Note: the PDK is modified. The flow below ran on ASAP7 with modified .lib files, in which the cells' delays, pin capacitances and power were randomly rescaled. The results are therefore not those of the original ASAP7. The other PDK files (.lef, .gds, wire RC) are unchanged.

[src/rtl/mbr_xfer_ctl.sv]
// ---------------------------------------------------------------------------
// mbr_xfer_ctl
//   Memory buffer register with a built-in single-word memory transfer
//   controller. It holds one data word between the CPU internal bus and the
//   memory port. It runs one read or write at a time over a req/ack handshake,
//   and aborts with err when no ack arrives within TIMEOUT request cycles.
//
// Parameters
//   WIDTH    data word width in bits
//   TIMEOUT  maximum number of cycles mem_req stays high waiting for mem_ack
//            (must be >= 2)
//
// Ports
//   clk        rising-edge clock (single domain)
//   reset      synchronous, active-high reset
//   clr        clear the held word (IDLE only, has priority over bus_load)
//   bus_in     word from the internal bus
//   bus_load   load bus_in into the held word (IDLE only)
//   rd_start   start a memory read into the held word (IDLE only)
//   wr_start   start a memory write of the held word (IDLE only, wins over rd)
//   mbr_out    held word
//   mem_req    memory request (registered)
//   mem_we     1 = write, 0 = read; meaningful while mem_req = 1 (registered)
//   mem_wdata  write data, always equal to mbr_out
//   mem_rdata  read data, captured in the cycle mem_ack = 1 during a read
//   mem_ack    memory acknowledge, only looked at while a request is pending
//   busy       high while a transaction is pending
//   done       one-cycle pulse when a transaction ends (ack or timeout)
//   err        set on timeout; held until the next accepted start or reset
// ---------------------------------------------------------------------------
module mbr_xfer_ctl #(
  parameter int WIDTH   = 10,
  parameter int TIMEOUT = 15
) (
  input  logic             clk,
  input  logic             reset,
  input  logic             clr,
  input  logic [WIDTH-1:0] bus_in,
  input  logic             bus_load,
  input  logic             rd_start,
  input  logic             wr_start,
  output logic [WIDTH-1:0] mbr_out,
  output logic             mem_req,
  output logic             mem_we,
  output logic [WIDTH-1:0] mem_wdata,
  input  logic [WIDTH-1:0] mem_rdata,
  input  logic             mem_ack,
  output logic             busy,
  output logic             done,
  output logic             err
);

  localparam int CW = $clog2(TIMEOUT) + 1;

  localparam logic [1:0] IDLE    = 2'd0;
  localparam logic [1:0] RD_WAIT = 2'd1;
  localparam logic [1:0] WR_WAIT = 2'd2;

  // Value of count during the last request cycle before the timeout fires.
  // count is 0 in the first request cycle, so this keeps mem_req high for
  // exactly TIMEOUT cycles.
  localparam logic [CW-1:0] LAST_CNT = CW'(TIMEOUT - 1);

  logic [1:0]       state;
  logic [CW-1:0]    count;
  logic [WIDTH-1:0] q;

  // The write data path is the held word itself, so a bus_load issued
  // together with wr_start writes the freshly loaded word.
  assign mbr_out   = q;
  assign mem_wdata = q;

  // NOTE: every register here is written with non-blocking assignments so
  // that all of them update together at the edge, using pre-edge values.
  always_ff @(posedge clk) begin
    if (reset) begin
      // A reset in the middle of a transaction simply drops the request;
      // any ack arriving in the same cycle is discarded and no done pulse
      // is produced.
      state   <= IDLE;
      count   <= '0;
      q       <= '0;
      mem_req <= 1'b0;
      mem_we  <= 1'b0;
      busy    <= 1'b0;
      done    <= 1'b0;
      err     <= 1'b0;
    end else begin
      // done is a pulse: it is only raised by the transaction-ending
      // branches below and falls again on the following edge.
      done <= 1'b0;

      case (state)
        IDLE: begin
          if (clr) begin
            q <= '0;
          end else if (bus_load) begin
            q <= bus_in;
          end

          if (wr_start || rd_start) begin
            state   <= wr_start ? WR_WAIT : RD_WAIT;
            mem_req <= 1'b1;
            mem_we  <= wr_start;
            busy    <= 1'b1;
            err     <= 1'b0;
            count   <= '0;
          end
        end

        RD_WAIT, WR_WAIT: begin
          // Bus-side controls are ignored here; the held word only changes
          // when a read is acknowledged. An ack in the final request cycle
          // takes precedence over the timeout.
          if (mem_ack) begin
            if (state == RD_WAIT) begin
              q <= mem_rdata;
            end
            state   <= IDLE;
            mem_req <= 1'b0;
            mem_we  <= 1'b0;
            busy    <= 1'b0;
            done    <= 1'b1;
            count   <= '0;
          end else if (count == LAST_CNT) begin
            state   <= IDLE;
            mem_req <= 1'b0;
            mem_we  <= 1'b0;
            busy    <= 1'b0;
            done    <= 1'b1;
            err     <= 1'b1;
            count   <= '0;
          end else begin
            count <= count + 1'b1;
          end
        end

        default: begin
          // Unreachable encoding: recover to a quiet IDLE.
          state   <= IDLE;
          mem_req <= 1'b0;
          mem_we  <= 1'b0;
          busy    <= 1'b0;
          count   <= '0;
        end
      endcase
    end
  end

endmodule

[config.mk]
export PLATFORM = asap7
export DESIGN_NAME = mbr_xfer_ctl
export DESIGN_NICKNAME = d
export VERILOG_FILES = /design/src/rtl/mbr_xfer_ctl.sv
export SDC_FILE = /design/constraint.sdc
export NUM_CORES = 1
export LEC_CHECK = 0
export BC_NLDM_LIB_FILES = /design/modified/asap7sc7p5t_AO_RVT_FF_nldm_211120.lib /design/modified/asap7sc7p5t_INVBUF_RVT_FF_nldm_220122.lib /design/modified/asap7sc7p5t_OA_RVT_FF_nldm_211120.lib /design/modified/asap7sc7p5t_SIMPLE_RVT_FF_nldm_211120.lib /design/modified/asap7sc7p5t_SEQ_RVT_FF_nldm_220123.lib
export BUFFER_PORTS_ARGS = -buffer_cell BUFx4_ASAP7_75t_R
export CORE_MARGIN = 2
export CORE_UTILIZATION = 33
export CORNER = BC
export DETAILED_ROUTE_END_ITERATION = 8
export GPL_TIMING_DRIVEN = 0
export RECOVER_POWER = 25
export SYNTH_ARGS = -nofsm -noshare
export SYNTH_HDL_FRONTEND = slang
export SYNTH_SLANG_ARGS = --single-unit
[constraint.sdc]
# times in ps, capacitances in fF
create_clock -name clk -period 190 [get_ports clk]
set_input_delay 19 -clock clk [delete_from_list [all_inputs] [get_ports clk]]
set_output_delay 19 -clock clk [all_outputs]
set_load 5 [all_outputs]
[asap7_excerpts/config.mk]
# From asap7/config.mk (excerpt)
# A value set with ?= is a default, which the design's own settings replace.
export DONT_USE_CELLS          = *x1p*_ASAP7* *xp*_ASAP7*
export DONT_USE_CELLS          += SDF* ICG*
export MIN_ROUTING_LAYER       ?= M2
export MIN_CLK_ROUTING_LAYER   ?= M4
export MAX_ROUTING_LAYER       ?= M7
[asap7_excerpts/tech.lef]
# From asap7/lef/asap7_tech_1x_201209.lef (excerpt)
LAYER M1
  TYPE ROUTING ;
  DIRECTION VERTICAL ;
  PITCH 0.036 ;
  WIDTH 0.018 ;
END M1
LAYER M2
  TYPE ROUTING ;
  DIRECTION HORIZONTAL ;
  WIDTH 0.018 ;
  PITCH 0.045 0.036 ;
END M2
LAYER M3
  TYPE ROUTING ;
  DIRECTION VERTICAL ;
  PITCH 0.036 ;
  WIDTH 0.018 ;
END M3
LAYER M4
  TYPE ROUTING ;
  DIRECTION HORIZONTAL ;
  PITCH 0.048 ;
  WIDTH 0.024 ;
END M4
LAYER M5
  TYPE ROUTING ;
  DIRECTION VERTICAL ;
  PITCH 0.048 ;
  WIDTH 0.024 ;
END M5
LAYER M6
  TYPE ROUTING ;
  DIRECTION HORIZONTAL ;
  PITCH 0.064 ;
  WIDTH 0.032 ;
END M6
LAYER M7
  TYPE ROUTING ;
  DIRECTION VERTICAL ;
  PITCH 0.064 ;
  WIDTH 0.032 ;
  TYPE ROUTING ;
  DIRECTION VERTICAL ;
END M7
# From asap7/lef/asap7sc7p5t_28_R_1x_220121a.lef (excerpt)
SITE asap7sc7p5t
  CLASS CORE ;
  SIZE 0.054 BY 0.270 ;
END asap7sc7p5t
[asap7_excerpts/setRC.tcl]
# From asap7/setRC.tcl (excerpt)
# Resistance in kohm and capacitance in fF, per um of wire. Final timing uses extracted values instead.
set_layer_rc -layer M2 -resistance 4.62311E-02 -capacitance 1.84542E-01
set_layer_rc -layer M3 -resistance 3.63251E-02 -capacitance 1.53955E-01
set_layer_rc -layer M4 -resistance 2.03083E-02 -capacitance 1.89434E-01
set_layer_rc -layer M5 -resistance 1.93005E-02 -capacitance 1.71593E-01
set_layer_rc -layer M6 -resistance 1.18619E-02 -capacitance 1.76146E-01
set_layer_rc -layer M7 -resistance 1.25311E-02 -capacitance 1.47030E-01
set_wire_rc -signal -resistance 3.23151E-02 -capacitance 1.73323E-01
set_wire_rc -clock -resistance 5.13971E-02 -capacitance 1.44549E-01
[asap7_excerpts/modified/cells.lib]
/* Modified .lib (not the original ASAP7 values) */
/* An excerpt, not the whole library; the values are the modified ones that the flow read. Cells:
   for some kinds of gate, the type with the most instances after synthesis of the first run. Some
   cells of the worst setup path after layout of the first run are included. Some of that path's
   arcs have their delay table, with only the index points near the path's slews and loads. Where
   several tables fit an arc's edges, the slowest sets its delay; tables that set no delay on this
   path are left out. Further tables are examples, with their first few index points only. All files
   have the units and conditions of the first. Other cells, attributes and tables are omitted. */
/* /design/modified/asap7sc7p5t_AO_RVT_FF_nldm_211120.lib (modified) */
library (asap7sc7p5t_AO_RVT_FF_nldm_211120) {
  delay_model : table_lookup;
  capacitive_load_unit (1,ff);
  leakage_power_unit : "1pW";
  time_unit : "1ps";
  voltage_unit : "1V";
  nom_voltage : 0.77;
  lu_table_template (delay_template_7x7_x1) {
    variable_1 : input_net_transition;
    variable_2 : total_output_net_capacitance;
  }
  power_lut_template (power_template_7x7_x1) {
    variable_1 : input_transition_time;
    variable_2 : total_output_net_capacitance;
  }
  cell (AO21x2_ASAP7_75t_R) {
    area : 0.10206;
    pin (Y) {
      direction : output;
      function : "(A1 * A2) + (B)";
      max_capacitance : 92.16;
      timing () {
        related_pin : "A2";
        timing_sense : positive_unate;
        timing_type : combinational;
        cell_rise (delay_template_7x7_x1) {
          index_1 ("5, 10, 20");
          index_2 ("1.44, 2.88, 5.76");
          values ( \
            "12.3576, 14.4352, 18.0058", \
            "13.5921, 15.6369, 19.2276", \
            "15.7259, 17.7924, 21.3667" \
          );
        }
      }
    }
    pin (A1) {
      direction : input;
      capacitance : 0.588653;
      rise_capacitance : 0.588653;
      fall_capacitance : 0.582262;
    }
    pin (A2) {
      direction : input;
      capacitance : 0.60378;
      rise_capacitance : 0.603708;
      fall_capacitance : 0.60378;
    }
    pin (B) {
      direction : input;
      capacitance : 0.60402;
      rise_capacitance : 0.597185;
      fall_capacitance : 0.60402;
    }
  }
  cell (AO221x1_ASAP7_75t_R) {
    area : 0.1458;
    leakage_power () {
      value : 68.318;
    }
    pin (Y) {
      direction : output;
      function : "(A1 * A2) + (B1 * B2) + (C)";
      max_capacitance : 46.08;
      internal_power () {
        related_pin : "C";
        when : "(!A1 * !A2 * !B1 * !B2)";
        rise_power (power_template_7x7_x1) {
          index_1 ("5, 10");
          index_2 ("0.72, 1.44");
          values ( \
            "0.133783, 0.139142", \
            "0.129858, 0.134967" \
          );
        }
      }
    }
    pin (A1) {
      direction : input;
      capacitance : 0.498178;
      rise_capacitance : 0.491036;
      fall_capacitance : 0.498178;
    }
    pin (A2) {
      direction : input;
      capacitance : 0.465701;
      rise_capacitance : 0.463;
      fall_capacitance : 0.465701;
    }
    pin (B1) {
      direction : input;
      capacitance : 0.541913;
      rise_capacitance : 0.5419;
      fall_capacitance : 0.541913;
    }
    pin (B2) {
      direction : input;
      capacitance : 0.510707;
      rise_capacitance : 0.510707;
      fall_capacitance : 0.505885;
    }
    pin (C) {
      direction : input;
      capacitance : 0.507691;
      rise_capacitance : 0.500354;
      fall_capacitance : 0.507691;
    }
  }
}
/* /design/modified/asap7sc7p5t_INVBUF_RVT_FF_nldm_220122.lib (modified) */
library (asap7sc7p5t_INVBUF_RVT_FF_nldm_211120) {
  lu_table_template (delay_template_7x7_x1) {
    variable_1 : input_net_transition;
    variable_2 : total_output_net_capacitance;
  }
  cell (BUFx2_ASAP7_75t_R) {
    area : 0.0729;
    leakage_power () {
      value : 53.0569;
    }
    pin (Y) {
      direction : output;
      function : "A";
      max_capacitance : 92.16;
    }
    pin (A) {
      direction : input;
      capacitance : 0.496256;
      rise_capacitance : 0.496256;
      fall_capacitance : 0.495967;
    }
  }
  cell (BUFx6f_ASAP7_75t_R) {
    area : 0.1458;
    pin (Y) {
      direction : output;
      function : "A";
      max_capacitance : 184.32;
      timing () {
        related_pin : "A";
        timing_sense : positive_unate;
        timing_type : combinational;
        cell_rise (delay_template_7x7_x1) {
          index_1 ("5, 10, 20");
          index_2 ("2.88, 5.76, 11.52");
          values ( \
            "9.94984, 11.4617, 14.0761", \
            "11.3521, 12.8563, 15.448", \
            "13.6085, 15.1301, 17.733" \
          );
        }
      }
    }
    pin (A) {
      direction : input;
      capacitance : 1.14652;
      rise_capacitance : 1.14652;
      fall_capacitance : 1.14347;
    }
  }
  cell (INVx1_ASAP7_75t_R) {
    area : 0.04374;
    leakage_power () {
      value : 25.4406;
    }
    pin (Y) {
      direction : output;
      function : "!A";
      max_capacitance : 46.08;
      timing () {
        related_pin : "A";
        timing_sense : negative_unate;
        timing_type : combinational;
        cell_rise (delay_template_7x7_x1) {
          index_1 ("5, 10");
          index_2 ("0.72, 1.44");
          values ( \
            "5.19954, 7.1766", \
            "6.6792, 8.86013" \
          );
        }
      }
    }
    pin (A) {
      direction : input;
      capacitance : 0.594833;
      rise_capacitance : 0.5948;
      fall_capacitance : 0.594833;
    }
  }
}
/* /design/modified/asap7sc7p5t_OA_RVT_FF_nldm_211120.lib (modified) */
library (asap7sc7p5t_OA_RVT_FF_nldm_211120) {
  lu_table_template (delay_template_7x7_x1) {
    variable_1 : input_net_transition;
    variable_2 : total_output_net_capacitance;
  }
  cell (OA211x2_ASAP7_75t_R) {
    area : 0.11664;
    leakage_power () {
      value : 56.0337;
    }
    pin (Y) {
      direction : output;
      function : "(A1 * B * C) + (A2 * B * C)";
      max_capacitance : 92.16;
      timing () {
        related_pin : "A1";
        timing_sense : positive_unate;
        timing_type : combinational;
        cell_rise (delay_template_7x7_x1) {
          index_1 ("5, 10");
          index_2 ("1.44, 2.88");
          values ( \
            "27.6834, 31.8082", \
            "29.7135, 33.7015" \
          );
        }
      }
    }
    pin (A1) {
      direction : input;
      capacitance : 0.573636;
      rise_capacitance : 0.568837;
      fall_capacitance : 0.573636;
    }
    pin (A2) {
      direction : input;
      capacitance : 0.604644;
      rise_capacitance : 0.604271;
      fall_capacitance : 0.604644;
    }
    pin (B) {
      direction : input;
      capacitance : 0.463238;
      rise_capacitance : 0.463238;
      fall_capacitance : 0.456108;
    }
    pin (C) {
      direction : input;
      capacitance : 0.474097;
      rise_capacitance : 0.474097;
      fall_capacitance : 0.465491;
    }
  }
}
/* /design/modified/asap7sc7p5t_SIMPLE_RVT_FF_nldm_211120.lib (modified) */
library (asap7sc7p5t_SIMPLE_RVT_FF_nldm_250407) {
  lu_table_template (delay_template_7x7) {
    variable_1 : input_net_transition;
    variable_2 : total_output_net_capacitance;
  }
  power_lut_template (power_template_7x7) {
    variable_1 : input_transition_time;
    variable_2 : total_output_net_capacitance;
  }
  cell (AND3x1_ASAP7_75t_R) {
    area : 0.08748;
    cell_leakage_power : 52.8755;
    leakage_power () {
      value : 52.8755;
    }
    pin (Y) {
      direction : output;
      function : "(A * B * C)";
      max_capacitance : 46.08;
      internal_power () {
        related_pin : "C";
        rise_power (power_template_7x7) {
          index_1 ("5, 10, 20");
          index_2 ("0.72, 1.44");
          values ( \
            "0.49249, 0.505864", \
            "0.477968, 0.491198", \
            "0.464494, 0.473149" \
          );
        }
      }
    }
    pin (A) {
      direction : input;
      capacitance : 0.692521;
      rise_capacitance : 0.691567;
      fall_capacitance : 0.692521;
    }
    pin (B) {
      direction : input;
      capacitance : 0.649194;
      rise_capacitance : 0.649194;
      fall_capacitance : 0.637353;
    }
    pin (C) {
      direction : input;
      capacitance : 0.684142;
      rise_capacitance : 0.684142;
      fall_capacitance : 0.671487;
    }
  }
  cell (AND4x2_ASAP7_75t_R) {
    area : 0.11664;
    pin (Y) {
      direction : output;
      function : "(A * B * C * D)";
      max_capacitance : 92.16;
      timing () {
        related_pin : "B";
        timing_sense : positive_unate;
        timing_type : combinational;
        cell_rise (delay_template_7x7) {
          index_1 ("5, 10, 20");
          index_2 ("1.44, 2.88");
          values ( \
            "29.6025, 33.4569", \
            "30.7135, 34.5747", \
            "33.0878, 36.9418" \
          );
        }
      }
    }
    pin (A) {
      direction : input;
      capacitance : 0.696259;
      rise_capacitance : 0.695114;
      fall_capacitance : 0.696259;
    }
    pin (B) {
      direction : input;
      capacitance : 0.650461;
      rise_capacitance : 0.650461;
      fall_capacitance : 0.638879;
    }
    pin (C) {
      direction : input;
      capacitance : 0.648049;
      rise_capacitance : 0.648049;
      fall_capacitance : 0.636092;
    }
    pin (D) {
      direction : input;
      capacitance : 0.666844;
      rise_capacitance : 0.666844;
      fall_capacitance : 0.653883;
    }
  }
  cell (NAND2x1_ASAP7_75t_R) {
    area : 0.08748;
    cell_leakage_power : 58.4182;
    leakage_power () {
      value : 58.4182;
    }
    pin (Y) {
      direction : output;
      function : "(!A) + (!B)";
      max_capacitance : 46.08;
      timing () {
        related_pin : "A";
        timing_sense : negative_unate;
        timing_type : combinational;
        cell_rise (delay_template_7x7) {
          index_1 ("5, 10, 20");
          index_2 ("0.72, 1.44, 2.88");
          values ( \
            "10.7794, 13.5625, 18.9725", \
            "13.0576, 15.8574, 21.3043", \
            "17.0891, 20.4204, 26.082" \
          );
        }
      }
    }
    pin (A) {
      direction : input;
      capacitance : 0.981872;
      rise_capacitance : 0.981872;
      fall_capacitance : 0.951232;
    }
    pin (B) {
      direction : input;
      capacitance : 0.9833;
      rise_capacitance : 0.981835;
      fall_capacitance : 0.9833;
    }
  }
  cell (NOR2x1_ASAP7_75t_R) {
    area : 0.08748;
    cell_leakage_power : 38.5332;
    leakage_power () {
      value : 38.5332;
    }
    pin (Y) {
      direction : output;
      function : "(!A * !B)";
      max_capacitance : 46.08;
      timing () {
        related_pin : "A";
        timing_sense : negative_unate;
        timing_type : combinational;
        cell_rise (delay_template_7x7) {
          index_1 ("5, 10, 20");
          index_2 ("0.72, 1.44");
          values ( \
            "8.10003, 10.3552", \
            "9.55497, 11.8821", \
            "11.4294, 14.204" \
          );
        }
      }
    }
    pin (A) {
      direction : input;
      capacitance : 1.20928;
      rise_capacitance : 1.16855;
      fall_capacitance : 1.20928;
    }
    pin (B) {
      direction : input;
      capacitance : 1.22565;
      rise_capacitance : 1.22565;
      fall_capacitance : 1.22348;
    }
  }
  cell (OR4x1_ASAP7_75t_R) {
    area : 0.10206;
    cell_leakage_power : 40.9741;
    leakage_power () {
      value : 40.9741;
    }
    pin (Y) {
      direction : output;
      function : "(A) + (B) + (C) + (D)";
      max_capacitance : 46.08;
      timing () {
        related_pin : "A";
        timing_sense : positive_unate;
        timing_type : combinational;
        cell_rise (delay_template_7x7) {
          index_1 ("5, 10, 20");
          index_2 ("0.72, 1.44, 2.88");
          values ( \
            "8.55874, 10.3259, 13.64", \
            "9.78163, 11.5509, 14.8747", \
            "11.4673, 13.2719, 16.624" \
          );
        }
      }
    }
    pin (A) {
      direction : input;
      capacitance : 0.624084;
      rise_capacitance : 0.624084;
      fall_capacitance : 0.622611;
    }
    pin (B) {
      direction : input;
      capacitance : 0.582963;
      rise_capacitance : 0.572037;
      fall_capacitance : 0.582963;
    }
    pin (C) {
      direction : input;
      capacitance : 0.581717;
      rise_capacitance : 0.569683;
      fall_capacitance : 0.581717;
    }
    pin (D) {
      direction : input;
      capacitance : 0.598921;
      rise_capacitance : 0.585836;
      fall_capacitance : 0.598921;
    }
  }
  cell (XOR2x1_ASAP7_75t_R) {
    area : 0.17496;
    pin (Y) {
      direction : output;
      function : "(A * !B) + (!A * B)";
      max_capacitance : 46.08;
      timing () {
        related_pin : "B";
        timing_sense : positive_unate;
        timing_type : combinational;
        when : "!A";
        cell_rise (delay_template_7x7) {
          index_1 ("5, 10");
          index_2 ("2.88, 5.76");
          values ( \
            "16.8007, 23.1004", \
            "17.9564, 24.3201" \
          );
        }
      }
    }
    pin (A) {
      direction : input;
      capacitance : 1.4964;
      rise_capacitance : 1.4964;
      fall_capacitance : 1.48518;
    }
    pin (B) {
      direction : input;
      capacitance : 1.49329;
      rise_capacitance : 1.49329;
      fall_capacitance : 1.43926;
    }
  }
  cell (XOR2x2_ASAP7_75t_R) {
    area : 0.16038;
    cell_leakage_power : 113.558;
    leakage_power () {
      value : 113.558;
    }
    pin (Y) {
      direction : output;
      function : "(A * !B) + (!A * B)";
      max_capacitance : 92.16;
    }
    pin (A) {
      direction : input;
      capacitance : 0.876327;
      rise_capacitance : 0.808473;
      fall_capacitance : 0.876327;
    }
    pin (B) {
      direction : input;
      capacitance : 0.951931;
      rise_capacitance : 0.951931;
      fall_capacitance : 0.946176;
    }
  }
}
/* /design/modified/asap7sc7p5t_SEQ_RVT_FF_nldm_220123.lib (modified) */
library (asap7sc7p5t_SEQ_RVT_FF_nldm_220123) {
  lu_table_template (delay_template_7x7) {
    variable_1 : input_net_transition;
    variable_2 : total_output_net_capacitance;
  }
  power_lut_template (passive_power_template_7x1) {
    variable_1 : input_transition_time;
  }
  cell (DFFHQNx1_ASAP7_75t_R) {
    area : 0.2916;
    leakage_power () {
      value : 78.363;
    }
    pin (QN) {
      direction : output;
      function : "IQN";
      max_capacitance : 46.08;
      timing () {
        related_pin : "CLK";
        timing_sense : non_unate;
        timing_type : rising_edge;
        cell_rise (delay_template_7x7) {
          index_1 ("10, 20, 40");
          index_2 ("0.72, 1.44");
          values ( \
            "29.3221, 32.054", \
            "31.4501, 34.2167", \
            "34.5259, 37.2976" \
          );
        }
      }
    }
    pin (CLK) {
      direction : input;
      capacitance : 0.621192;
      rise_capacitance : 0.615764;
      fall_capacitance : 0.621192;
      internal_power () {
        when : "(!D * !QN)";
        fall_power (passive_power_template_7x1) {
          index_1 ("5, 10");
          values ( \
            "0.890524, 0.883336" \
          );
        }
      }
    }
    pin (D) {
      direction : input;
      capacitance : 0.739406;
      rise_capacitance : 0.739406;
      fall_capacitance : 0.736915;
    }
    ff (IQN,IQNN) {
      clocked_on : "CLK";
      next_state : "!D";
    }
  }
}
The following results are with the modified .lib, not the original.
==> The excerpt's cells in the synthesized netlist of the first run <==
{ "synth_cell_usage": {"columns": ["cell", "count", "area_um2"], "rows": [
  ["DFFHQNx1", 20, 5.832],
  ["INVx1", 20, 0.875],
  ["AND3x1", 17, 1.487],
  ["BUFx2", 14, 1.021],
  ["NAND2x1", 12, 1.050],
  ["AO221x1", 10, 1.458],
  ["XOR2x2", 3, 0.481],
  ["NOR2x1", 3, 0.262],
  ["BUFx6f", 2, 0.292],
  ["OA211x2", 2, 0.233],
  ["OR4x1", 2, 0.204],
  ["XOR2x1", 1, 0.175],
  ["AND4x2", 1, 0.117],
  ["AO21x2", 1, 0.102],
  ["other types (10)", 19, 2.231],
  ["total", 127, 15.819]
]} }

==> Cell delays on the worst setup path of the routed design of the first run <==
Loads are pin plus wire capacitance. Wire resistance can move a delay away from a plain table lookup.
{ "layout_launch": {"path_type": "reg2reg", "launch_clk_at_ps": 31.5} }
{ "layout_arcs": {"columns": ["cell", "arc", "edges", "wire_delay_in_ps", "input_slew_ps", "load_fF", "arc_delay_ps"], "rows": [
  ["DFFHQNx1", "CLK to QN", "rise to rise", 0.0, 25.8, 1.18, 34.1],
  ["BUFx6f", "A to Y", "rise to rise", 0.1, 12.8, 6.87, 13.8],
  ["XOR2x1", "B to Y", "rise to rise", 0.4, 9.5, 5.03, 22.4],
  ["AND2x4", "B to Y", "rise to rise", 0.3, 31.0, 2.13, 22.7],
  ["AO21x2", "A2 to Y", "rise to rise", 0.1, 9.1, 3.78, 16.3],
  ["AND4x2", "B to Y", "rise to rise", 0.4, 13.3, 0.85, 29.9]
]} }
{ "layout_capture": {"t_arrival_ps": 172.2, "t_required_ps": 214.3, "path_slack_ps": 42.1} }

The following results are with the modified .lib, not the original.
==> results_tabular.tex, run 1 <==
\begin{tabular}{lr}
\hline
Metric & Value \\
\hline
\multicolumn{2}{l}{\textbf{Yosys}} \\
Area share of the leading cell type in the synthesized netlist & 36.87\% \\
Commonest register cell after synthesis & DFFHQNx1\_ASAP7\_75t\_R \\
Synthesis Warnings & 1 \\
Post-synthesis instance area & 15.82 µm² \\
Synth top area cells & DFFHQNx1\_ASAP7\_75t\_R (37\%), AND3x1\_ASAP7\_75t\_R (9.4\%), AO221x1\_ASAP7\_75t\_R (9.2\%) \\
Distinct cell type count of the synthesized netlist & 24 \\
Number of cells produced by synthesis & 127 \\
Nets in the synthesized netlist & 154 \\
Average instance area after synthesis & 0.1246 µm² \\
Post-synthesis register bit count & 20 \\
Sequential cell area fraction in the yosys report & 36.87\% \\
Cell type with the largest total area after synthesis & DFFHQNx1\_ASAP7\_75t\_R \\
Async SR Flop Fraction & 0\% \\
Synth cell count leaders & DFFHQNx1\_ASAP7\_75t\_R (20), INVx1\_ASAP7\_75t\_R (20), AND3x1\_ASAP7\_75t\_R (17) \\
\multicolumn{2}{l}{\textbf{Clock tree}} \\
Clock-pin slew on the worst setup and hold paths & 26 ps \\
Depth of the CTS H-tree & 1 \\
Maximum count of clock buffers along a single path & 2 \\
Clock latency reported for the late side of the worst-skew pair & 32 ps \\
TritonCTS clock tree & built \\
Number of gates resized after CTS & 0 \\
Num CTS Buffers & 3 \\
Clock tree root driver cell & BUFx2\_ASAP7\_75t\_R \\
TritonCTS Sinks & 20 \\
\multicolumn{2}{l}{\textbf{Worst setup path}} \\
Sum of buffers and inverters on the critical path & 1 \\
CP Class & flop to flop \\
Required time of the critical path & 214 ps \\
Start point of the critical path & state[1] \\
Data arrival time of the critical path & 172 ps \\
Critical Path Max Stage Delay & 34 ps \\
Cell depth of the worst flop-to-flop path & 5 \\
Launching element type of the critical path & flop \\
Reg2reg start & state[1] \\
Family with the most delay on the worst path & simple AND/OR/NAND/NOR gates \\
Kind of end point of the critical path & flop \\
Slowest library cell on the worst path & DFFHQNx1\_ASAP7\_75t\_R \\
Number of cells on the critical path & 5 \\
Cells along the critical path & BUFx6f -> XOR2x1 -> AND2x4 -> AO21x2 -> AND4x2 \\
Peak fanout along the critical path & 6 \\
\multicolumn{2}{l}{\textbf{Placement}} \\
Quantity of I/O buffers inserted on ports & 51 \\
RD Place Congestion & 0.5386 \\
HPWL Detailed & 326 µm \\
Count of placed standard cells including taps & 228 \\
\multicolumn{2}{l}{\textbf{Global route}} \\
Leftover overflow at the end of global routing & 0 \\
Tot GR Track Use & 4.010\% \\
Number of global-route vias before repair & 1186 \\
Maximum number of pins on one net before global-route repair & 12 \\
Global-route wire length before repair & 627 µm \\
\multicolumn{2}{l}{\textbf{Detailed routing}} \\
Post-DR vias/cell & 5.489 \\
DR pass1 iterations & 3 \\
Total vias in the final route & 1279 \\
WL final & 401 µm \\
Drt wl/cell & 1.721 µm \\
First DRT Iteration DRCs & 30 \\
Final ANT Viol Nets & 0 \\
Count of unresolved DRC violations after routing & 0 \\
\multicolumn{2}{l}{\textbf{Layout}} \\
Area taken by flip-flops and latches & 5.832 µm² \\
Count of non-filler cells in the finished layout & 233 \\
Multi-input combinational cell area & 7.713 µm² \\
Fraction of final layout cells sized beyond drive strength 1 & 47.54\% \\
Antenna cell count & 0 \\
Net total in the final layout & 211 \\
Filler cells & 254 \\
Area growth from synthesis to layout & 45.44\% \\
\multicolumn{2}{l}{\textbf{Min path}} \\
Worst Hold Launch & reset \\
Class of the tightest hold or removal check & primary input to flop \\
WHS Path Cells & 3 \\
\multicolumn{2}{l}{\textbf{STA}} \\
Post-Route Setup TNS & 0 ps \\
Final-report setup violation count & 0 \\
Slew Limit Headroom & 83.21\% \\
Final-report hold violation count & 0 \\
Clock period minus worst slack & 147.9 ps \\
Worst Tran Pin Value & 53.72 ps \\
Setup repair after global routing missed its margin & no \\
Period utilisation layout & 77.84\% \\
Final Skew & 2.358 ps \\
Upper clock frequency limit & 6761 MHz \\
Final slew viol count & 0 \\
\multicolumn{2}{l}{\textbf{Die}} \\
Die Ht & 10.92 µm \\
DIE AREA & 119.3 µm² \\
Area of the core region & 46.29 µm² \\
Row count & 25 \\
Initial cell density of the core & 34.17\% \\
Die X-Extent & 10.92 µm \\
I/O pins & 52 \\
\multicolumn{2}{l}{\textbf{Flow run}} \\
Count of maximum capacitance violations & 0 \\
\multicolumn{2}{l}{\textbf{Power and ir drop}} \\
Leak & 9.266 nW \\
Peak VDD IR & 0.004987 V \\
Power Dens Cells & 28660 mW/mm² \\
\multicolumn{2}{l}{\textbf{Run status}} \\
Status & finished clean \\
\hline
\end{tabular}
==> worst min-delay path: cells and delay by family <==
family          cells  cell delay [ps]
buf+inv             2               24
compound gates      1                5
==> per-layer routing <==
metal	wire (µm)	up-vias	global-route usage (%)
M7	0	-	0
M6	0	0	0
M5	17	0	1.527
M4	42	24	1.881
M3	164	83	6.827
M2	177	643	9.439
M1	-	529	-
==> registers in the layout, summed over array words and instances, names as in the netlist <==
signal	flops
count	5
state	2
busy	1
done	1
mbr_out	10
err	1
==> worst paths after layout <==
kind	endpoint	slack, ps
worst max-delay path	count[3]	42
worst min-delay path	err	5
worst max register to register	count[3]	42
worst min register to register	err	33
==> layout make-up <==
class                      count  share of cell area (%)
multi-input combinational     70                   33.52
sequential                    20                   25.35
timing repair buffer          52                   22.94
tap                           50                   6.337
buffer                        17                   6.084
inverter                      20                   3.802
clock buffer                   4                   1.965
==> power breakdown <==
group	leakage [nW]	total, mW	switching [mW]	internal [mW]
clock network	0.219	0.165	0.0573	0.108
logic	7.36	0.270	0.0983	0.171
registers	1.69	0.225	0.00850	0.217
==> kinds of logic (layout without fill, tap and decap cells) <==
| kind of cell | after synthesis | in the layout | synth area share (%) |
|---|---|---|---|
| simple gates | 40 | 40 | 23.96 |
| flops | 20 | 20 | 36.87 |
| xor+xnor | 5 | 5 | 5.161 |
| compound gates | 25 | 25 | 19.63 |
| buf+inv | 37 | 93 | 14.38 |
==> metrics by stage <==
stage	utilization (%)	hold WS [ps]	power, mW	cell area (µm²)	setup WS (ps)
floorplan	-	15.19	0.3880	15.82	47.58
global placement	48.57	31.41	0.5029	22.48	42.56
detailed placement	48.57	31.27	0.5031	22.48	42.31
CTS	49.70	4.417	0.6646	23.01	40.91
global route	49.70	4.382	0.6759	23.01	37.12
finish	49.70	5.212	0.6594	23.01	42.10
==> cell usage in the layout, fill, tap and decap left out, drive strengths merged <==
| master | count |
|---|---|
| BUF | 73 |
| INV | 20 |
| DFFHQN | 20 |
| AND3 | 17 |
| NAND2 | 12 |
| AO221 | 10 |
| AO21 | 7 |
| NOR2 | 4 |
| XOR2 | 4 |
| AND2 | 3 |
| OR4 | 2 |
| OA21 | 2 |
| AOI211 | 2 |
| OA211 | 2 |
| OR3 | 1 |
| AO32 | 1 |
| XNOR2 | 1 |
| OAI21 | 1 |
| AND4 | 1 |
==> repair_timing <==
item | CTS | global route
setup buffers | 0 | 0
hold buffers | 1 | 0
endpoints found under the hold margin | 1 | 0
(Power assumes the default switching activity.)
==> inputs of run 2 (changes only) <==
- clock period: 190 -> 119 ps (I/O delays scaled with it)
The following results are with the modified .lib, not the original.
==> run 2 against run 1 <==
Against the previous run:
- the flow now finishes with violations (negative setup slack)
- clock-buffer cell count fell by 1
- cell count rose by 9.0%
- sequential power rose by 59%
- utilization rose by 4.6 points
- worst setup slack got worse by 66 ps
- non-clock buffer count rose by 20
- design area rose by 9.3%
- combinational power rose by 92%
- critical path depth did not move
- clock skew rose by 1.5 ps
- register-to-register slack got worse by 66 ps
- wire length rose by 6.5%
- largest cell class is now non-clock buffers
- highest routed layer unchanged
==> results_tabular.tex, run 2 (synthesis gave the netlist of run 1 again) <==
\begin{tabular}{lr}
\hline
Metric & Value \\
\hline
\multicolumn{2}{l}{\textbf{Layout}} \\
Most frequent standard cell in the layout excluding fill and tap cells & BUFx4\_ASAP7\_75t\_R \\
Finished Core Util & 54.33\% \\
Commonest cells after routing, fill and taps aside & BUFx4\_ASAP7\_75t\_R (39), DFFHQNx1\_ASAP7\_75t\_R (20), BUFx3\_ASAP7\_75t\_R (19), BUFx2\_ASAP7\_75t\_R (18), AND3x1\_ASAP7\_75t\_R (17) \\
Antenna cell count & 0 \\
Fraction of final layout cells sized beyond drive strength 1 & 54.90\% \\
Net total in the final layout & 232 \\
Filler cells & 269 \\
Final Cell Area & 25.15 µm² \\
Area growth from synthesis to layout & 58.99\% \\
Largest register FFs & 10 \\
\multicolumn{2}{l}{\textbf{STA}} \\
Post-Route Setup TNS & -362.4 ps \\
Final Skew & 3.851 ps \\
Worst Tran Pin Value & 54.82 ps \\
Setup repair after global routing missed its margin & yes \\
Final-report setup violation count & 21 \\
Setup WS post-layout & -23.97 ps \\
Upper clock frequency limit & 6994 MHz \\
Final slew viol count & 0 \\
Period utilisation layout & 120.1\% \\
Final-report hold violation count & 0 \\
Slew Limit Headroom & 82.87\% \\
Clock period minus worst slack & 143.0 ps \\
\multicolumn{2}{l}{\textbf{Power and ir drop}} \\
Power Dens Cells & 41530 mW/mm² \\
Peak VDD IR & 0.008334 V \\
Leak & 10.84 nW \\
\multicolumn{2}{l}{\textbf{Worst setup path}} \\
CP Class & flop to flop \\
Number of cells on the critical path & 5 \\
Sum of buffers and inverters on the critical path & 1 \\
Cells along the critical path & BUFx6f -> XOR2x1 -> AND2x4 -> AO21x2 -> AND4x2 \\
Reg2reg start & state[1] \\
Start point of the critical path & state[1] \\
Family with the most delay on the worst path & simple AND/OR/NAND/NOR gates \\
Launching element type of the critical path & flop \\
Required time of the critical path & 146 ps \\
Data arrival time of the critical path & 170 ps \\
Kind of end point of the critical path & flop \\
Slowest library cell on the worst path & DFFHQNx1\_ASAP7\_75t\_R \\
Critical Path Max Stage Delay & 35 ps \\
Cell depth of the worst flop-to-flop path & 5 \\
Peak fanout along the critical path & 5 \\
\multicolumn{2}{l}{\textbf{Clock tree}} \\
TritonCTS clock tree & built \\
Num CTS Buffers & 3 \\
Clock-pin slew on the worst setup and hold paths & 29 ps \\
Clock latency reported for the late side of the worst-skew pair & 33 ps \\
TritonCTS Sinks & 20 \\
Clock tree root driver cell & BUFx2\_ASAP7\_75t\_R \\
Maximum count of clock buffers along a single path & 2 \\
Depth of the CTS H-tree & 1 \\
\multicolumn{2}{l}{\textbf{Run status}} \\
Failing checks & negative setup slack \\
Status & complete, but fails checks \\
\multicolumn{2}{l}{\textbf{Detailed routing}} \\
Post-DR vias/cell & 5.319 \\
Count of unresolved DRC violations after routing & 0 \\
DR pass1 iterations & 2 \\
Drt wl/cell & 1.681 µm \\
Total vias in the final route & 1351 \\
First DRT Iteration DRCs & 27 \\
Final ANT Viol Nets & 0 \\
WL final & 427 µm \\
\multicolumn{2}{l}{\textbf{Min path}} \\
WHS Path Cells & 3 \\
Worst Hold Launch & wr\_start \\
Class of the tightest hold or removal check & primary input to flop \\
\multicolumn{2}{l}{\textbf{Placement}} \\
Quantity of I/O buffers inserted on ports & 51 \\
Pre-CTS setup slack & -25.98 ps \\
Total placed instance area & 22.56 µm² \\
RD Place Congestion & 0.5432 \\
HPWL Detailed & 330.2 µm \\
\multicolumn{2}{l}{\textbf{Die}} \\
Initial cell density of the core & 34.17\% \\
Die Ht & 10.92 µm \\
Die X-Extent & 10.92 µm \\
Row count & 25 \\
Area of the core region & 46.29 µm² \\
DIE AREA & 119.3 µm² \\
I/O pins & 52 \\
\multicolumn{2}{l}{\textbf{Global route}} \\
Global-route wire length before repair & 692 µm \\
Tot GR Track Use & 4.380\% \\
Leftover overflow at the end of global routing & 0 \\
Number of global-route vias before repair & 1318 \\
Maximum number of pins on one net before global-route repair & 13 \\
\multicolumn{2}{l}{\textbf{Flow run}} \\
Count of maximum capacitance violations & 0 \\
\hline
\end{tabular}
[run 2: final timing paths]
| check | to | slack [ps] |
|---|---|---|
| setup / recovery | count[3] | -24 |
| hold / removal | state[1] | 7 |
| setup reg to reg | count[3] | -24 |
| hold reg to reg | err | 34 |
[run 2: timing repair]
action	CTS	global route
pin swaps	16	4
endpoints found under the hold margin	2	0
endpoints found under the setup margin	31	31
setup buffers	15	3
gates resized for setup	9	11
hold buffers	3	0
gates cloned	1	0
[run 2: report_power, final]
group          leakage [nW]  total (mW)  switching, mW  internal, mW
Combinational          9.02       0.518          0.174         0.344
Clock                 0.130       0.169         0.0966        0.0727
Sequential             1.69       0.357         0.0116         0.346
[run 2: area by class of cell]
cell class	count	area [µm²]	area share, %
clock buffers	3	0.2187	0.8696
flip-flops and latches	20	5.832	23.19
multi-input cells	71	7.859	31.25
repair buffers	72	7.261	28.87
inverters	20	0.9477	3.768
clock inverters	1	0.08748	0.3478
plain buffers	17	1.487	5.913
well taps	50	1.458	5.797
[run 2: through the flow]
| stage | hold slack [ps] | power [mW] | instances |
|---|---|---|---|
| final | 6.962 | 1.044 | 254 |
| after global routing | 6.505 | 1.073 | 254 |
| after CTS | 7.290 | 1.034 | 251 |
| after detailed placement | 24.17 | 0.8096 | 228 |
| after global placement | 24.24 | 0.8085 | 228 |
| after floorplan | 8.095 | 0.6248 | 127 |
[run 2: worst register-to-register path, stage delays in order (launching register included)]
cell                  delay [ps]
DFFHQNx1_ASAP7_75t_R          35
BUFx6f_ASAP7_75t_R            13
XOR2x1_ASAP7_75t_R            20
AND2x4_ASAP7_75t_R            22
AO21x2_ASAP7_75t_R            17
AND4x2_ASAP7_75t_R            30
[run 2: per-layer routing]
metal / vias to the layer above / track usage [%] / wire (µm)
M5: 0 / 1.357 / 18
M1: 572 / - / -
M7: - / 0 / 0
M4: 21 / 2.079 / 42
M3: 72 / 7.813 / 178
M6: 0 / 0 / 0
M2: 686 / 10.16 / 188
==> inputs of run 3 (changes only) <==
- BUFFER_PORTS_ARGS: -buffer_cell BUFx4_ASAP7_75t_R -> -buffer_cell BUFx2_ASAP7_75t_R
The following results are with the modified .lib, not the original.
==> run 3 against run 2 <==
Against the previous run:
- the flow still finishes with violations (negative setup slack)
- worst hold slack got worse by 4.2 ps
- sequential share of layout area rose by 1.5 points
- non-clock buffer count fell by 5
- design area fell by 6.0%
- highest routed layer unchanged
==> results_tabular.tex, run 3 (synthesis gave the netlist of run 1 again) <==
\begin{tabular}{lr}
\hline
Metric & Value \\
\hline
\multicolumn{2}{l}{\textbf{Run status}} \\
Status & complete, but fails checks \\
Failing checks & negative setup slack \\
\multicolumn{2}{l}{\textbf{Global route}} \\
Number of global-route vias before repair & 1308 \\
Maximum number of pins on one net before global-route repair & 13 \\
Tot GR Track Use & 4.300\% \\
Global-route wire length before repair & 677 µm \\
Leftover overflow at the end of global routing & 0 \\
\multicolumn{2}{l}{\textbf{Worst setup path}} \\
CP Class & flop to flop \\
Critical Path Max Stage Delay & 34 ps \\
Flop-to-flop setup slack & -24 ps \\
Start point of the critical path & state[1] \\
Peak fanout along the critical path & 5 \\
Family with the most delay on the worst path & simple AND/OR/NAND/NOR gates \\
Required time of the critical path & 142 ps \\
Kind of end point of the critical path & flop \\
Sum of buffers and inverters on the critical path & 2 \\
Cells along the critical path & BUFx6f -> XOR2x1 -> BUFx3 -> NOR2x2 -> AO221x1 -> AND3x1 \\
Data arrival time of the critical path & 166 ps \\
Reg2reg start & state[1] \\
Slowest library cell on the worst path & DFFHQNx1\_ASAP7\_75t\_R \\
Launching element type of the critical path & flop \\
\multicolumn{2}{l}{\textbf{Min path}} \\
Class of the tightest hold or removal check & primary input to flop \\
Worst Hold Launch & bus\_in[9] \\
\multicolumn{2}{l}{\textbf{Layout}} \\
Largest register FFs & 10 \\
Filler cells & 259 \\
Most frequent standard cell in the layout excluding fill and tap cells & BUFx2\_ASAP7\_75t\_R \\
Commonest cells after routing, fill and taps aside & BUFx2\_ASAP7\_75t\_R (57), DFFHQNx1\_ASAP7\_75t\_R (19), INVx1\_ASAP7\_75t\_R (18), BUFx3\_ASAP7\_75t\_R (18), AND3x1\_ASAP7\_75t\_R (17) \\
Net total in the final layout & 227 \\
Fraction of final layout cells sized beyond drive strength 1 & 54.27\% \\
Final Cell Area & 23.63 µm² \\
Antenna cell count & 0 \\
Finished Core Util & 51.06\% \\
Area growth from synthesis to layout & 49.40\% \\
\multicolumn{2}{l}{\textbf{STA}} \\
Upper clock frequency limit & 6999 MHz \\
Final-report hold violation count & 0 \\
Clock period minus worst slack & 142.9 ps \\
Worst Tran Pin Value & 54.30 ps \\
Final slew viol count & 0 \\
Final-report setup violation count & 21 \\
Setup repair after global routing missed its margin & yes \\
Slew Limit Headroom & 83.03\% \\
Setup WS post-layout & -23.88 ps \\
Period utilisation layout & 120.1\% \\
Post-Route Setup TNS & -377.9 ps \\
Final Skew & 3.573 ps \\
\multicolumn{2}{l}{\textbf{Placement}} \\
HPWL Detailed & 319.8 µm \\
Quantity of I/O buffers inserted on ports & 51 \\
Total placed instance area & 21.07 µm² \\
RD Place Congestion & 0.5250 \\
\multicolumn{2}{l}{\textbf{Die}} \\
Area of the core region & 46.29 µm² \\
Die Ht & 10.92 µm \\
DIE AREA & 119.3 µm² \\
I/O pins & 52 \\
Initial cell density of the core & 34.17\% \\
Die X-Extent & 10.92 µm \\
Row count & 25 \\
\multicolumn{2}{l}{\textbf{Detailed routing}} \\
Drt wl/cell & 1.719 µm \\
Total vias in the final route & 1364 \\
First DRT Iteration DRCs & 35 \\
WL final & 428 µm \\
DR pass1 iterations & 4 \\
Post-DR vias/cell & 5.478 \\
Final ANT Viol Nets & 0 \\
Count of unresolved DRC violations after routing & 0 \\
\multicolumn{2}{l}{\textbf{Clock tree}} \\
Depth of the CTS H-tree & 1 \\
Num CTS Buffers & 3 \\
TritonCTS clock tree & built \\
Maximum count of clock buffers along a single path & 2 \\
TritonCTS Sinks & 20 \\
Clock-pin slew on the worst setup and hold paths & 28 ps \\
Clock tree root driver cell & BUFx2\_ASAP7\_75t\_R \\
Clock latency reported for the late side of the worst-skew pair & 32 ps \\
\multicolumn{2}{l}{\textbf{Flow run}} \\
Count of maximum capacitance violations & 0 \\
\multicolumn{2}{l}{\textbf{Power and ir drop}} \\
Leak & 9.951 nW \\
Peak VDD IR & 0.007674 V \\
Power Dens Cells & 41670 mW/mm² \\
\hline
\end{tabular}
## run 3: worst min-delay path: cells and delay by family
family          cells  cell delay, ps
simple gates        1              13
compound gates      1              12
buf+inv             1               9
## run 3: final timing paths
path | cells past startpoint | endpoint
worst min-delay path | 3 | mbr_out[9]
worst min register to register | 1 | err
worst max-delay path | 6 | mbr_out[0]
worst max register to register | 6 | mbr_out[0]
## run 3: area by class of cell
class                   instances  area, µm²  area share [%]
plain buffers                  16      1.473           6.231
clock buffers                   3     0.2187          0.9254
clock inverters                 1    0.08748          0.3701
inverters                      20     0.9185           3.886
multi-input cells              71      7.932           33.56
flip-flops and latches         20      5.847           24.74
well taps                      50      1.458           6.169
repair buffers                 68      5.701           24.12
## run 3: layer usage
layer	GRT usage [%]	vias up	wire, µm
M7	0	-	0
M6	0	0	0
M5	1.222	0	15
M4	2.079	19	43
M3	8.091	84	187
M2	9.554	700	182
M1	-	561	-
## run 3: power breakdown
group | switching, mW | internal (mW) | leakage, nW
clock network | 0.0955 | 0.0726 | 0.130
registers | 0.0122 | 0.346 | 1.71
logic | 0.173 | 0.285 | 8.11
total | 0.281 | 0.704 | 9.95
## run 3: what timing repair did
action	CTS	global route
setup buffers	9	4
endpoints found under the setup margin	22	32
pin swaps	6	12
hold buffers	3	0
gates resized for setup	11	18
hold endpoints to repair	2	0
gates cloned	2	0
## run 3: per-stage QoR
stage	total power, mW	hold slack, ps	std cells	worst slack [ps]
floorplan	0.6248	8.095	127	-20.91
global placement	0.7421	21.27	228	-25.95
detailed placement	0.7436	21.14	228	-26.69
CTS	0.9577	2.330	246	-24.68
global route	1.011	1.874	249	-26.98
finish	0.9849	2.733	249	-23.88
